<file path="config.mk">
export PLATFORM = asap7
export DESIGN_NAME = avr_risc_core
export DESIGN_NICKNAME = d
export VERILOG_FILES = /design/src/rtl/avr_pkg.sv /design/src/rtl/avr_alu.sv /design/src/rtl/avr_risc_core.sv
export SDC_FILE = /design/constraint.sdc
export NUM_CORES = 1
export LEC_CHECK = 0
export BUFFER_PORTS_ARGS = -buffer_cell BUFx3_ASAP7_75t_R
export CORE_MARGIN = 1.2
export CORE_UTILIZATION = 50
export CORNER = TC
export CTS_BUF_LIST = BUFx4_ASAP7_75t_R BUFx8_ASAP7_75t_R
export DETAILED_ROUTE_END_ITERATION = 8
export GPL_ROUTABILITY_DRIVEN = 0
export PLACE_DENSITY = 0.68
export SETUP_SLACK_MARGIN = 15.0
export SLEW_MARGIN = 25
export SYNTH_ARGS = -nofsm -noshare
export SYNTH_HDL_FRONTEND = slang
export SYNTH_SLANG_ARGS = --single-unit
</file>
<file path="constraint.sdc">
# times in ps, capacitances in fF
create_clock -name clk -period 900 [get_ports clk]
set_input_delay 45 -clock clk [delete_from_list [all_inputs] [get_ports clk]]
set_output_delay 45 -clock clk [all_outputs]
set_load 3 [all_outputs]
</file>
<file path="src/rtl/avr_pkg.sv">
// avr_pkg: opcode enum, SREG bit indices and decode patterns shared by the AVR core
package avr_pkg;
    typedef enum logic [3:0] {
        OP_ADD, OP_ADC, OP_SUB, OP_SUBI, OP_AND, OP_EOR, OP_OR,
        OP_MOV, OP_LDI, OP_INC, OP_DEC, OP_NOP, OP_ILL
    } op_t;
    localparam int SREG_C = 0;
    localparam int SREG_Z = 1;
    localparam int SREG_N = 2;
    localparam int SREG_V = 3;
    localparam int SREG_S = 4;
    localparam int SREG_H = 5;
    localparam logic [15:0] M_RR   = 16'hFC00;
    localparam logic [15:0] M_IMM  = 16'hF000;
    localparam logic [15:0] M_ONE  = 16'hFE0F;
    localparam logic [15:0] P_ADD  = 16'h0C00;
    localparam logic [15:0] P_ADC  = 16'h1C00;
    localparam logic [15:0] P_SUB  = 16'h1800;
    localparam logic [15:0] P_AND  = 16'h2000;
    localparam logic [15:0] P_EOR  = 16'h2400;
    localparam logic [15:0] P_OR   = 16'h2800;
    localparam logic [15:0] P_MOV  = 16'h2C00;
    localparam logic [15:0] P_LDI  = 16'hE000;
    localparam logic [15:0] P_SUBI = 16'h5000;
    localparam logic [15:0] P_INC  = 16'h9403;
    localparam logic [15:0] P_DEC  = 16'h940A;
    function automatic op_t decode(input logic [15:0] i);
        return i == 16'h0000        ? OP_NOP  :
               (i & M_RR)  == P_ADD ? OP_ADD  :
               (i & M_RR)  == P_ADC ? OP_ADC  :
               (i & M_RR)  == P_SUB ? OP_SUB  :
               (i & M_RR)  == P_AND ? OP_AND  :
               (i & M_RR)  == P_EOR ? OP_EOR  :
               (i & M_RR)  == P_OR  ? OP_OR   :
               (i & M_RR)  == P_MOV ? OP_MOV  :
               (i & M_IMM) == P_LDI ? OP_LDI  :
               (i & M_IMM) == P_SUBI ? OP_SUBI :
               (i & M_ONE) == P_INC ? OP_INC  :
               (i & M_ONE) == P_DEC ? OP_DEC  : OP_ILL;
    endfunction
endpackage

</file>
<file path="src/rtl/avr_alu.sv">
// avr_alu: combinational AVR ALU producing the result and the next {H,S,V,N,Z,C} flags
module avr_alu
    import avr_pkg::*;
(
    input  logic       [3:0] op,
    input  logic       [7:0] a,
    input  logic       [7:0] b,
    input  logic             cin,
    input  logic             hin,
    output logic       [7:0] result,
    output logic       [7:0] flags
);
    logic       c_add;
    logic [8:0] sum;
    logic [8:0] dif;
    logic       c;
    logic       h;
    logic       v;
    always_comb begin
        c_add  = (op_t'(op) == OP_ADC) & cin;
        sum    = {1'b0, a} + {1'b0, b} + {8'd0, c_add};
        dif    = {1'b0, a} - {1'b0, b};
        result = a;
        c      = cin;
        h      = hin;
        v      = 1'b0;
        case (op_t'(op))
            OP_ADD, OP_ADC: begin
                result = sum[7:0];
                c      = sum[8];
                h      = (a[3] & b[3]) | (b[3] & ~sum[3]) | (~sum[3] & a[3]);
                v      = (a[7] == b[7]) && (sum[7] != a[7]);
            end
            OP_SUB, OP_SUBI: begin
                result = dif[7:0];
                c      = dif[8];
                h      = (~a[3] & b[3]) | (b[3] & dif[3]) | (dif[3] & ~a[3]);
                v      = (a[7] != b[7]) && (dif[7] != a[7]);
            end
            OP_AND: result = a & b;
            OP_EOR: result = a ^ b;
            OP_OR:  result = a | b;
            OP_MOV, OP_LDI: result = b;
            OP_INC: begin
                result = a + 8'd1;
                v      = result == 8'h80;
            end
            OP_DEC: begin
                result = a - 8'd1;
                v      = result == 8'h7F;
            end
            default: ;
        endcase
        flags = {2'b00, h, result[7] ^ v, v, result[7], result == 8'h00, c};
    end
endmodule

</file>
<file path="src/rtl/avr_risc_core.sv">
// avr_risc_core: single-cycle AVR-subset core executing a 16-bit instruction stream on a 32x8 register file
module avr_risc_core
    import avr_pkg::*;
#(
    parameter logic [7:0] RESET_VAL = 8'h00
) (
    input  logic        clk,
    input  logic        reset,
    input  logic        instr_valid,
    input  logic [15:0] instr,
    output logic        wb_en,
    output logic [4:0]  wb_addr,
    output logic [7:0]  wb_data,
    output logic [7:0]  sreg,
    output logic        illegal
);
    logic [7:0] regs [32];
    op_t        op;
    logic       imm_fmt;
    logic [4:0] dst;
    logic [4:0] src;
    logic [7:0] a;
    logic [7:0] b;
    logic [7:0] res;
    logic [7:0] flags;
    logic       writes;
    logic       sets_flags;
    always_comb begin
        op         = decode(instr);
        imm_fmt    = op == OP_LDI || op == OP_SUBI;
        dst        = imm_fmt ? {1'b1, instr[7:4]} : instr[8:4];
        src        = {instr[9], instr[3:0]};
        a          = regs[dst];
        b          = imm_fmt ? {instr[11:8], instr[3:0]} : regs[src];
        writes     = op != OP_NOP && op != OP_ILL;
        sets_flags = writes && op != OP_MOV && op != OP_LDI;
    end
    avr_alu u_alu (
        .op     (op),
        .a      (a),
        .b      (b),
        .cin    (sreg[SREG_C]),
        .hin    (sreg[SREG_H]),
        .result (res),
        .flags  (flags)
    );
    // Operands are read combinationally before the edge, so Rd==Rr uses the pre-write value.
    always_ff @(posedge clk) begin
        if (reset) begin
            for (int i = 0; i < 32; i++) regs[i] <= RESET_VAL;
            sreg    <= 8'h00;
            wb_en   <= 1'b0;
            wb_addr <= 5'd0;
            wb_data <= 8'h00;
            illegal <= 1'b0;
        end else begin
            wb_en   <= 1'b0;
            illegal <= 1'b0;
            if (instr_valid) begin
                illegal <= op == OP_ILL;
                if (writes) begin
                    regs[dst] <= res;
                    wb_en     <= 1'b1;
                    wb_addr   <= dst;
                    wb_data   <= res;
                end
                if (sets_flags) sreg <= flags;
            end
        end
    end
endmodule

</file>
; ---- Word level (Yosys, flattened, before mapping)
; Memories as Yosys holds them, arrays and structs flattened.
; Index checks and enable logic that the tools add are counted.
[op_classes]
add_sub_neg = 5
mux = 27
n_eq_ne = 32
reduce_logical = 18
n_bitwise = 18
[ops]
columns = operator, count
row1 = $pmux W8 S8, 1
row2 = $mux W4, 10
row3 = $eq A6 B4 Y1 const B, 4
row4 = $eq A11 B11 Y1 const B, 2
row5 = $eq A4 B3 Y1 const B, 5
row6 = $eq A4 B4 Y1 const B, 5
row7 = $logic_not A16 Y1, 1
row8 = $mux W8, 2
row9 = $eq A6 B3 Y1 const B, 2
row10 = $ne A4 B4 Y1 const B, 3
row11 = $mux W5, 2
row12 = $add A8 B8 Y9, 1
row13 = $add A9 B1 Y9, 1
row14 = $sub A8 B8 Y9, 1
row15 = $add A8 B1 Y8 const B, 1
row16 = $and A8 B8 Y8, 1
row17 = $eq A4 B2 Y1 const B, 2
row18 = $eq A8 B7 Y1 const B, 1
row19 = $eq A8 B8 Y1 const B, 1
row20 = $logic_not A8 Y1, 1
row21 = $or A8 B8 Y8, 1
row22 = $reduce_or A2 Y1, 4
row23 = $reduce_or A8 Y1, 1
row24 = $sub A8 B1 Y8 const B, 1
row25 = 20 further kinds, 46
[totals]
mem_count = 1
ff_bits = 21
elab_cells = 107
ram_bits = 256
out_inout_bits = 23
[mem_list]
columns = name, depth, word_bits, read_ports, rd_clocked_by_memory_dff, wr, line_no
row1 = regs, 32, 8, 2, 0, 32, avr_risc_core.sv:17  ; logic [7:0] regs [32];

; ---- Logic depth before layout (Yosys ltp)
; Gate-level depths: netlist of the first run.
; An unclocked memory read counts as a cell.
[logic_depth]
word_depth = 24
ltp_mapped = 25
depth_no_buf = 21

; ---- Hierarchy
; Synthesis of the first run repeated with hierarchy kept, for this count alone.
[unflattened]
hier_cells = 2555
area_unflattened_um2 = 289.238
[by_module_without_submodules]
columns = module, cells_each, instances, seq_area_each_um2, area_per_inst_um2
row1 = avr_risc_core, 2275, 1, 81.356, 260.690
row2 = avr_alu, 280, 1, 0.000, 28.548

; ---- Worst setup path after synthesis of the first run
; No wires, ideal clock.
[synth_timing]
path_type = input port to flip-flop
start = input port instr[1]
end = register sreg[1]
n_path_buf = 4
cell_stages = 23
slack_ps = 151.2
required_time_ps = 878.5
arrival_ps = 727.3
cell_sequence = BUFx3 -> BUFx3 -> BUFx3 -> BUFx2 -> NAND2x1 -> OA211x2 -> OA33x2 -> AO21x1 -> OA211x2 -> NAND2x1 -> INVx2 -> FAx1 -> MAJx2 -> AO21x1 -> NAND2x1 -> MAJx2 -> FAx1 -> AO222x2 -> AO21x1 -> AO21x1 -> AO221x1 -> OR5x1 -> AOI21x1
[synth_between]
elab_chain_cells = 21
elab_cells_between_ends = 52
cone_classes = 5 x add/sub / 16 x eq/ne / 15 x mux / 4 x bitwise / 11 x reduce/logical / 1 x memory
[synth_lines]
columns = item, line_no
row1 = "start, declared", avr_risc_core.sv:10  ; input logic [15:0] instr,
row2 = $eq A11 B11 Y1, avr_pkg.sv:39  ; (i & M_ONE) == P_DEC ? OP_DEC : OP_ILL;
row3 = $mux W3, avr_pkg.sv:39
row4 = $mux W3, avr_pkg.sv:38  ; (i & M_ONE) == P_INC ? OP_INC :
row5 = $mux W4, avr_pkg.sv:37  ; (i & M_IMM) == P_SUBI ? OP_SUBI :
row6 = $mux W4, avr_pkg.sv:36  ; (i & M_IMM) == P_LDI ? OP_LDI :
row7 = $mux W4, avr_pkg.sv:35  ; (i & M_RR) == P_MOV ? OP_MOV :
row8 = $mux W4, avr_pkg.sv:34  ; (i & M_RR) == P_OR ? OP_OR :
row9 = $mux W4, avr_pkg.sv:33  ; (i & M_RR) == P_EOR ? OP_EOR :
row10 = (+5 left out), --
row11 = $eq A4 B4 Y1 or $eq A4 B2 Y1 (tied branches), "avr_alu.sv:27, avr_risc_core.sv:30"
row12 = $logic_or A1 B1 Y1, avr_risc_core.sv:30  ; imm_fmt = op == OP_LDI || op == OP_SUBI;
row13 = $mux W5, avr_risc_core.sv:31  ; dst = imm_fmt ? {1'b1, instr[7:4]} : instr[8:4];
row14 = $mem_v2 Z32 W8, --
row15 = $add A8 B8 Y9, avr_alu.sv:21  ; sum = {1'b0, a} + {1'b0, b} + {8'd0, c_add};
row16 = $add A9 B1 Y9, avr_alu.sv:21
row17 = $pmux W8 S8, avr_alu.sv:27  ; case (op_t'(op))
row18 = $logic_not A8 Y1, avr_alu.sv:54  ; flags = {2'b00, h, result[7] ^ v, v, result[7], result == 8'h00, c};
row19 = "end signal, assigned", avr_risc_core.sv:67  ; if (sets_flags) sreg <= flags;
row20 = "end, declared", avr_risc_core.sv:14  ; output logic [7:0] sreg,
; Several ways; a longest one is shown, not always the timed one.
; A chain may end at the register's enable or synchronous reset.

==> flow_metrics.env, run 1 <==
export IMPL_outcome="completed"
export IMPL_leakage_nw=276
export IMPL_cts_sinks=277
export IMPL_skew_ps=6.25
export IMPL_dr_pass1_iters=4
export IMPL_clock_path_buffers=3
export IMPL_final_hold_viol_count=0
export IMPL_syn_avg_cell_area_sq_um=0.120
export IMPL_reg2reg_slack_ps=133
export IMPL_numCtsBuffers=36
export IMPL_grt_pass1_wl_mm=10.8
export IMPL_start_kind="input pin"
export IMPL_irDropWorstVdd_v=0.00109
export IMPL_drc=0
export IMPL_drtIter0Drc=529
export IMPL_port_buffers=39
export IMPL_clock_root_buffer="BUFx8"
export IMPL_cts_tree="done"
export IMPL_die_x_um=25.8
export IMPL_cts_resized_gates=0
export IMPL_finalInstanceArea_sq_um=278
export IMPL_reg2reg_depth=20
export IMPL_crit_type="in -> reg"
export IMPL_hold_depth=2
export IMPL_fin_nets=2184
export IMPL_wl_mm=7.47
export IMPL_synth_ff_type="DFFHQNx1"
export IMPL_synth_area_sq_um=274
export IMPL_layout_commonest_cell="OA21x2"
export IMPL_worstReg2RegEnd="regs[13][6]"
export IMPL_grt_setup_unrepaired="no"
export IMPL_worstHoldPathType="in -> reg"
export IMPL_grt_start_max_net_pins=113
export IMPL_period_needed_ps=772
export IMPL_worstPathMaxFanout=39
export IMPL_clk_pin_slew_worst_paths_ps=16
export IMPL_cap_viol_max_count=0
export IMPL_synthDistinctLibCells=46
export IMPL_initial_core_util_pct=50.5
export IMPL_slew_headroom_pct=37.1
export IMPL_async_flop_share_pct=0
export IMPL_final_cell_mix="294 x OA21x2, 277 x DFFHQNx1, 271 x OAI21x1"
export IMPL_slew_violations=0
export IMPL_diodes=0
export IMPL_htreeDepth=2
export IMPL_gr_total_overflow=0
export IMPL_io_pins=42
export IMPL_timing_rr_start="regs[6][0]"
export IMPL_finalSetupViolCount=0
export IMPL_cp_end_kind="register"
export IMPL_critPathArrivalTime_ps=847
export IMPL_multiInputGateArea_sq_um=167
export IMPL_fill_cells=2769
export IMPL_fmax_ghz=1.30
export IMPL_hold_path_endpoint="wb_addr[3]"
export IMPL_ys_ff_latch=277
export IMPL_insertion_delay_ps=86
export IMPL_synth_cells=2280
export IMPL_min_from="instr[7]"
export IMPL_required_ps=976
export IMPL_setup_tns_ps=0
export IMPL_drtAntennaViolNets=0
export IMPL_grt_pass1_vias=17798
export IMPL_routed_via_count=21515
export IMPL_drive_gt1_share_pct=36.1
export IMPL_area_growth_pct=1.65
export IMPL_core_sq_um=542
export IMPL_ys_seq_area_share_pct=29.5
export IMPL_tightest_slew_ps=201
export IMPL_die_y_um=25.8
export IMPL_track_usage_pct=13.0
export IMPL_die_area_sq_um=666
export IMPL_vias_per_cell=9.13
export IMPL_post_route_period_util_pct=85.7
export IMPL_post_dp_cell_area_sq_um=268
export IMPL_routedWlPerCell_um=3.17
export IMPL_yosysWarnings=1
export IMPL_dpl_hpwl_mm=5.25
export IMPL_register_area_sq_um=80.8
export IMPL_power_density_nw_per_um2=3230
export IMPL_rows=86
repair_timing:
| action | 4_1_cts | 5_1_grt |
|---|---|---|
| endpoints found under the hold margin | 2 | 1 |
| hold buffers | 1 | 1 |
| setup buffers | 0 | 0 |
Yosys cell counts (11+ instances only):
cell,number,area [sq um]
INVx1,167,7.30
OA211x2,205,23.9
OA21x2,294,30.0
BUFx2,215,15.7
AND3x1,28,2.45
MAJx2,11,1.44
AND2x2,67,5.86
NAND2x1,247,21.6
AO32x1,17,1.98
NOR2x1,58,5.07
OAI21x1,271,31.6
AO21x1,131,11.5
OR3x1,85,7.44
BUFx3,17,1.49
OR2x2,17,1.49
AO221x1,24,3.50
DFFHQNx1,277,80.8
OR4x1,24,2.45
AOI21x1,12,1.40
XNOR2x2,11,1.76
cells by family (layout without fill, tap and decap cells):
group / after synthesis / in the layout / synth area share [%]
AO/OA/AOI/OAI: 1003 / 1003 / 40.9
XOR/XNOR: 16 / 16 / 0.943
adder cells (fa/ha/maj): 15 / 15 / 0.825
buffers and inverters: 414 / 317 / 9.54
flip-flops: 277 / 277 / 29.5
other: 1 / 2 / 0.0160
AND/OR/NAND/NOR: 554 / 554 / 18.2
layout make-up:
type	count	area share [%]
Clock inverter	9	0.230
Tap cell	172	1.80
Sequential cell	277	29.0
Timing Repair Buffer	83	3.20
Inverter	173	2.76
Multi-Input combinational cell	1588	60.0
Clock buffer	52	3.01
Tie cell	2	0.0314
worst max path at each step:
stage / from / end / slack [ps] / cells past startpoint
floorplan: instr[1] / sreg[1] / 151 / 23
global placement: instr[4] / regs[15][7] / 94 / 22
detailed placement: instr[4] / wb_data[6] / 82 / 22
CTS: regs[6][0] / regs[13][6] / 150 / 20
global route: regs[6][0] / regs[13][6] / 121 / 20
finish: instr[0] / regs[13][6] / 128 / 19
power breakdown:
| part | switching [mW] | leakage, nW | total [mW] | internal, mW |
|---|---|---|---|---|
| Sequential | 0.00272 | 60.7 | 0.374 | 0.372 |
| Combinational | 0.127 | 203 | 0.206 | 0.0789 |
| Clock | 0.139 | 11.9 | 0.319 | 0.180 |
| Total | 0.268 | 276 | 0.899 | 0.631 |
layer usage:
layer  part of all wire, %  track usage (%)  wire length (um)  up-vias
M7                       0                0                 0        -
M6                   0.013                0                 1        0
M5                     3.0             2.97               221        2
M4                      13             3.60               952      147
M3                      48             25.8              3590     1620
M2                      36             30.8              2710    11933
M1                       -                -                 -     7813
flip-flops by register name, indices dropped and copies added, names as in the netlist:
register and flops:
sreg 6, wb_addr 5, illegal 1, regs 256, wb_en 1, wb_data 8
stage by stage:
stage | util, % | power, mW | setup WS [ps] | hold WS [ps] | instances
2_1_floorplan | - | 0.560 | 151 | 65.9 | 2281
3_3_place_gp | 49.5 | 0.586 | 94.5 | 66.9 | 2290
3_5_place_dp | 49.5 | 0.587 | 82.4 | 67.2 | 2290
4_1_cts | 51.2 | 0.896 | 150 | 0.911 | 2352
5_1_grt | 51.4 | 0.920 | 121 | 0.525 | 2356
6_report | 51.4 | 0.899 | 128 | 6.36 | 2356
worst max-delay path: stages:
cell and delay [ps]:
BUFx3 31, INVx2 32, BUFx6f 33, OA211x2 66, OA33x2 43, AND4x1 24, OR3x1 61, FAx1 59
MAJx2 37, AO21x1 20, NAND2x1 11, MAJx2 34, FAx1 61, AO222x2 46, AO21x1 23, AO21x1 21
AO221x1 62, BUFx6f 40, OA21x2 35
No activity file was read; power rests on OpenSTA's default activity.
==> inputs of run 2 (changes only) <==
Settings changed: BUFFER_PORTS_ARGS -buffer_cell BUFx3_ASAP7_75t_R to not set, DONT_BUFFER_PORTS set to 1, MAX_ROUTING_LAYER set to M5.
==> flow_metrics.env, run 2 (synthesis results as in run 1) <==
export IMPL_drtIter0Drc=590
export IMPL_rows=86
export IMPL_stdcell_count=2311
export IMPL_worstHoldPathType="in -> reg"
export IMPL_insertion_delay_ps=86
export IMPL_largest_reg_flops=256
export IMPL_p_int_mw=0.643
export IMPL_gr_total_overflow=0
export IMPL_routedWlPerCell_um=3.22
export IMPL_wl_mm=7.44
export IMPL_setup_tns_ps=0
export IMPL_drive_gt1_share_pct=34.8
export IMPL_fin_nets=2137
export IMPL_power_frac_clock_pct=37.3
export IMPL_power_density_nw_per_um2=3260
export IMPL_cts_resized_gates=0
export IMPL_die_area_sq_um=666
export IMPL_htreeDepth=2
export IMPL_area_growth_pct=0.373
export IMPL_dr_pass1_iters=4
export IMPL_cts_tree="done"
export IMPL_dpl_hpwl_mm=4.82
export IMPL_clock_path_buffers=3
export IMPL_crit_type="in -> reg"
export IMPL_switchingPower_mw=0.254
export IMPL_finalWorstSetupSlack_ps=64.3
export IMPL_grt_pass1_vias=17688
export IMPL_cts_sinks=277
export IMPL_cap_viol_max_count=0
export IMPL_port_buffers=0
export IMPL_diodes=0
export IMPL_track_usage_pct=16.7
export IMPL_dr_wl_m4_mm=1.04
export IMPL_initial_core_util_pct=50.5
export IMPL_final_cell_mix="294 x OA21x2, 277 x DFFHQNx1, 271 x OAI21x1"
export IMPL_top_register="regs"
export IMPL_violations="slew limit"
export IMPL_cts_setup_buffers=0
export IMPL_slew_headroom_pct=-11.0
export IMPL_sw_frac_of_total_pct=28.3
export IMPL_finalSetupViolCount=0
export IMPL_grt_start_max_net_pins=263
export IMPL_place_inst=2231
export IMPL_io_pins=42
export IMPL_core_sq_um=542
export IMPL_irDropWorstVdd_v=0.00127
export IMPL_comb_power_share_pct=21.0
export IMPL_drtAntennaViolNets=0
export IMPL_die_y_um=25.8
export IMPL_wl_m2_mm=2.70
export IMPL_grt_pass1_wl_mm=10.7
export IMPL_clk_pin_slew_worst_paths_ps=18
export IMPL_p_seq_share_pct=41.7
export IMPL_drc=0
export IMPL_slew_violations=30
export IMPL_post_route_period_util_pct=92.9
export IMPL_clock_root_buffer="BUFx8"
export IMPL_skew_ps=6.83
export IMPL_die_x_um=25.8
export IMPL_required_ps=975
export IMPL_numCtsBuffers=36
export IMPL_pre_cts_slack_ps=80.0
export IMPL_final_hold_viol_count=0
export IMPL_outcome="complete, but fails checks"
export IMPL_period_needed_ps=836
export IMPL_worstPathMaxFanout=95
export IMPL_routed_via_count=21548
export IMPL_cts_hold_repair_buffers=9
export IMPL_layout_commonest_cell="OA21x2"
export IMPL_critPathArrivalTime_ps=910
export IMPL_start_kind="input pin"
export IMPL_grt_setup_unrepaired="no"
export IMPL_tightest_slew_ps=355
export IMPL_cp_end_kind="register"
export IMPL_reg_largest_list="regs (256), wb_data (8), sreg (6)"
export IMPL_wl_m3_mm=3.52
export IMPL_vias_per_cell=9.32
export IMPL_leakage_nw=270
export IMPL_fmax_ghz=1.20
run 2: cell types whose count changed in the layout (fill, tap and decap cells not counted), moves of 2 or more:
cell     before  now
BUFx2         2   13
BUFx3        65   14
BUFx8        42   45
BUFx4        10   13
BUFx10        2    0
BUFx24        1    4
BUFx6f       10    5
INVx3         6    1
BUFx16f       2    0
run 2: layout make-up:
type	count	area, sq um
Multi-Input combinational cell	1588	167
Tie cell	2	0.0875
Timing Repair Buffer	36	4.65
Clock inverter	5	0.554
Inverter	173	7.67
Fill cell	2793	267
Clock buffer	58	9.20
Sequential cell	277	80.8
Tap cell	172	5.02
run 2: worst max-delay path, stage by stage:
cell and delay (ps):
BUFx24 47, OA211x2 89, OA33x2 38, AO21x1 27, OA211x2 50, NAND2x1 26, INVx2 16, FAx1 39
MAJx2 37, AO21x1 21, NAND2x1 11, MAJx2 34, FAx1 60, AO222x2 46, AO21x1 24, AO21x1 22
AO221x1 63, BUFx6f 41, OA21x2 33
run 2: final timing paths:
kind	from	end	slack (ps)	depth (start not counted)
worst max-delay path	instr[1]	regs[15][6]	64	19
worst min-delay path	instr_valid	sreg[0]	7	4
worst max register to register	regs[3][0]	regs[15][6]	132	20
worst min register to register	regs[27][7]	regs[27][7]	67	2
run 2: through the flow:
step           utilization (%)  hold WS [ps]  cell area, sq um  power [mW]
3_5_place_dp              48.4          49.9               262       0.554
2_1_floorplan                -          65.9               274       0.560
6_report                  50.7          6.57               275       0.897
4_1_cts                   50.4         0.951               273       0.879
5_1_grt                   50.7          5.08               275       0.917
3_3_place_gp              48.4          49.8               262       0.553
run 2: per-layer routing:
layer | track usage (%) | share of wire [%] | vias up
M4 | 4.09 | 14 | 145
M5 | 2.16 | 2.4 | 0
M1 | - | - | 7721
M6 | - | 0 | 0
M3 | 25.2 | 47 | 1645
M7 | - | 0 | -
M2 | 31.0 | 36 | 12037
run 2: power by group through the flow:
stage	combinational (mW)	clock (mW)	sequential, mW
6_report	0.188	0.334	0.374
5_1_grt	0.193	0.350	0.374
4_1_cts	0.169	0.335	0.375
3_5_place_dp	0.168	0	0.386
3_3_place_gp	0.167	0	0.386
2_1_floorplan	0.174	0	0.386
==> inputs of run 3 (changes only) <==
Settings changed: CORE_MARGIN 1.2 to 1.5, TNS_END_PERCENT set to 5.
Clock period 900 ps to 1060 ps, I/O delays scaled along.
==> flow_metrics.env, run 3 (synthesis results as in run 1) <==
export IMPL_outcome="complete, but fails checks"
export IMPL_violations="slew limit"
export IMPL_post_route_period_util_pct=88.9
export IMPL_finalWorstSetupSlack_ps=118
export IMPL_grt_setup_unrepaired="no"
export IMPL_tightest_slew_ps=339
export IMPL_worstHoldPathType="in -> reg"
export IMPL_reg2reg_depth=21
export IMPL_finalSetupViolCount=0
export IMPL_grt_start_max_net_pins=265
export IMPL_die_area_sq_um=697
export IMPL_cap_viol_max_count=0
export IMPL_slew_headroom_pct=-5.94
export IMPL_fin_nets=2132
export IMPL_drc=0
export IMPL_hold_depth=2
export IMPL_drive_gt1_share_pct=34.5
export IMPL_clock_root_buffer="BUFx8"
export IMPL_track_usage_pct=15.8
export IMPL_slew_violations=27
export IMPL_dr_pass1_iters=4
export IMPL_numCtsBuffers=35
export IMPL_irDropWorstVdd_v=0.000819
export IMPL_comb_power_share_pct=21.6
export IMPL_wl_mm=7.42
export IMPL_cts_setup_buffers=0
export IMPL_port_buffers=0
export IMPL_layout_commonest_cell="OA21x2"
export IMPL_setup_tns_ps=0
export IMPL_cp_end_kind="register"
export IMPL_required_ps=1136
export IMPL_cts_sinks=277
export IMPL_dpl_hpwl_mm=4.80
export IMPL_routed_via_count=21426
export IMPL_clk_pin_slew_worst_paths_ps=16
export IMPL_wl_m2_mm=2.69
export IMPL_htreeDepth=2
export IMPL_grt_pass1_wl_mm=10.7
export IMPL_min_from="reset"
export IMPL_rows=86
export IMPL_power_frac_clock_pct=36.2
export IMPL_reg_largest_list="regs (256), wb_data (8), sreg (6)"
export IMPL_critPathLaunch="instr[5]"
export IMPL_vias_per_cell=9.30
export IMPL_fmax_ghz=1.06
export IMPL_insertion_delay_ps=85
export IMPL_die_x_um=26.4
export IMPL_wl_m3_mm=3.51
export IMPL_diodes=0
export IMPL_final_hold_viol_count=0
export IMPL_whs_ps=4.11
export IMPL_routedWlPerCell_um=3.22
export IMPL_period_needed_ps=942
export IMPL_io_pins=42
export IMPL_die_y_um=26.4
export IMPL_gr_total_overflow=0
export IMPL_drtAntennaViolNets=0
export IMPL_skew_ps=5.57
export IMPL_finalPower_mw=0.752
export IMPL_timing_rr_start="regs[0][0]"
export IMPL_grt_pass1_vias=17689
export IMPL_initial_core_util_pct=50.4
export IMPL_power_density_nw_per_um2=2750
export IMPL_area_growth_pct=0.0267
export IMPL_p_int_mw=0.535
export IMPL_drtIter0Drc=601
export IMPL_sw_frac_of_total_pct=28.8
export IMPL_largest_reg_flops=256
export IMPL_cts_tree="done"
export IMPL_critPathArrivalTime_ps=1018
export IMPL_core_sq_um=543
export IMPL_clock_path_buffers=3
export IMPL_dr_wl_m4_mm=1.02
export IMPL_leakage_nw=269
export IMPL_pre_cts_slack_ps=198
export IMPL_top_register="regs"
export IMPL_final_cell_mix="294 x OA21x2, 277 x DFFHQNx1, 271 x OAI21x1"
export IMPL_p_seq_share_pct=42.3
export IMPL_post_dp_cell_area_sq_um=262
export IMPL_start_kind="input pin"
export IMPL_crit_type="in -> reg"
export IMPL_switchingPower_mw=0.217
export IMPL_worstPathMaxFanout=115
export IMPL_finalInstanceArea_sq_um=274
[run 3: cell types whose count changed in the layout (fill, tap and decap cells not counted)]
cell / previous run / this run
BUFx6f: 5 / 3
BUFx4: 13 / 12
CKINVDCx5p33: 1 / 0
INVx4: 0 / 2
INVx2: 9 / 6
INVx3: 1 / 3
BUFx8: 45 / 42
BUFx3: 14 / 9
BUFx24: 4 / 5
BUFx2: 13 / 15
[run 3: area by class of cell]
| class | count | area [sq um] |
|---|---|---|
| Clock buffer | 54 | 8.57 |
| Clock inverter | 5 | 0.379 |
| Fill cell | 2758 | 269 |
| Inverter | 173 | 7.67 |
| Multi-Input combinational cell | 1588 | 167 |
| Sequential cell | 277 | 80.8 |
| Tap cell | 172 | 5.02 |
| Tie cell | 2 | 0.0875 |
| Timing Repair Buffer | 32 | 4.51 |
[run 3: metrics by stage]
step,utilization (%),std cells
floorplan,-,2281
global placement,48.1,2222
detailed placement,48.2,2224
CTS,49.9,2291
global route,50.4,2303
finish,50.4,2303
[run 3: metal layers]
layer	track usage (%)	vias to the layer above	share of wire [%]
M1	-	7708	-
M2	28.0	11956	36
M3	24.1	1616	47
M4	4.81	146	14
M5	2.32	0	2.7
M6	-	0	0
M7	-	-	0
[run 3: final timing paths]
path	slack, ps	to
setup reg to reg	302	regs[7][7]
hold reg to reg	67	regs[24][4]
setup / recovery	118	regs[7][7]
hold / removal	4	sreg[1]
[run 3: timing repair]
action                    4_1_cts  5_1_grt
resized for setup               0        0
hold endpoints to repair        6        9
hold buffers                    8        7
[run 3: critical path: stages]
cell and delay (ps):
BUFx24 27, BUFx24 53, INVx2 99, BUFx3 64, AOI21x1 20, AO221x1 31, AO33x2 46, OR4x1 64
AO21x1 42, NAND2x1 29, AO21x1 26, NAND2x1 12, MAJx2 34, FAx1 39, XOR2x2 37, AO22x1 26
OR4x1 35, AO221x1 31, BUFx3 34, OA21x2 51
[run 3: power groups by stage]
| stage | Combinational, mW | Clock, mW | Sequential, mW |
|---|---|---|---|
| 2_1_floorplan | 0.148 | 0 | 0.328 |
| 3_3_place_gp | 0.140 | 0 | 0.328 |
| 3_5_place_dp | 0.142 | 0 | 0.328 |
| 4_1_cts | 0.143 | 0.273 | 0.318 |
| 5_1_grt | 0.167 | 0.284 | 0.318 |
| 6_report | 0.162 | 0.272 | 0.318 |
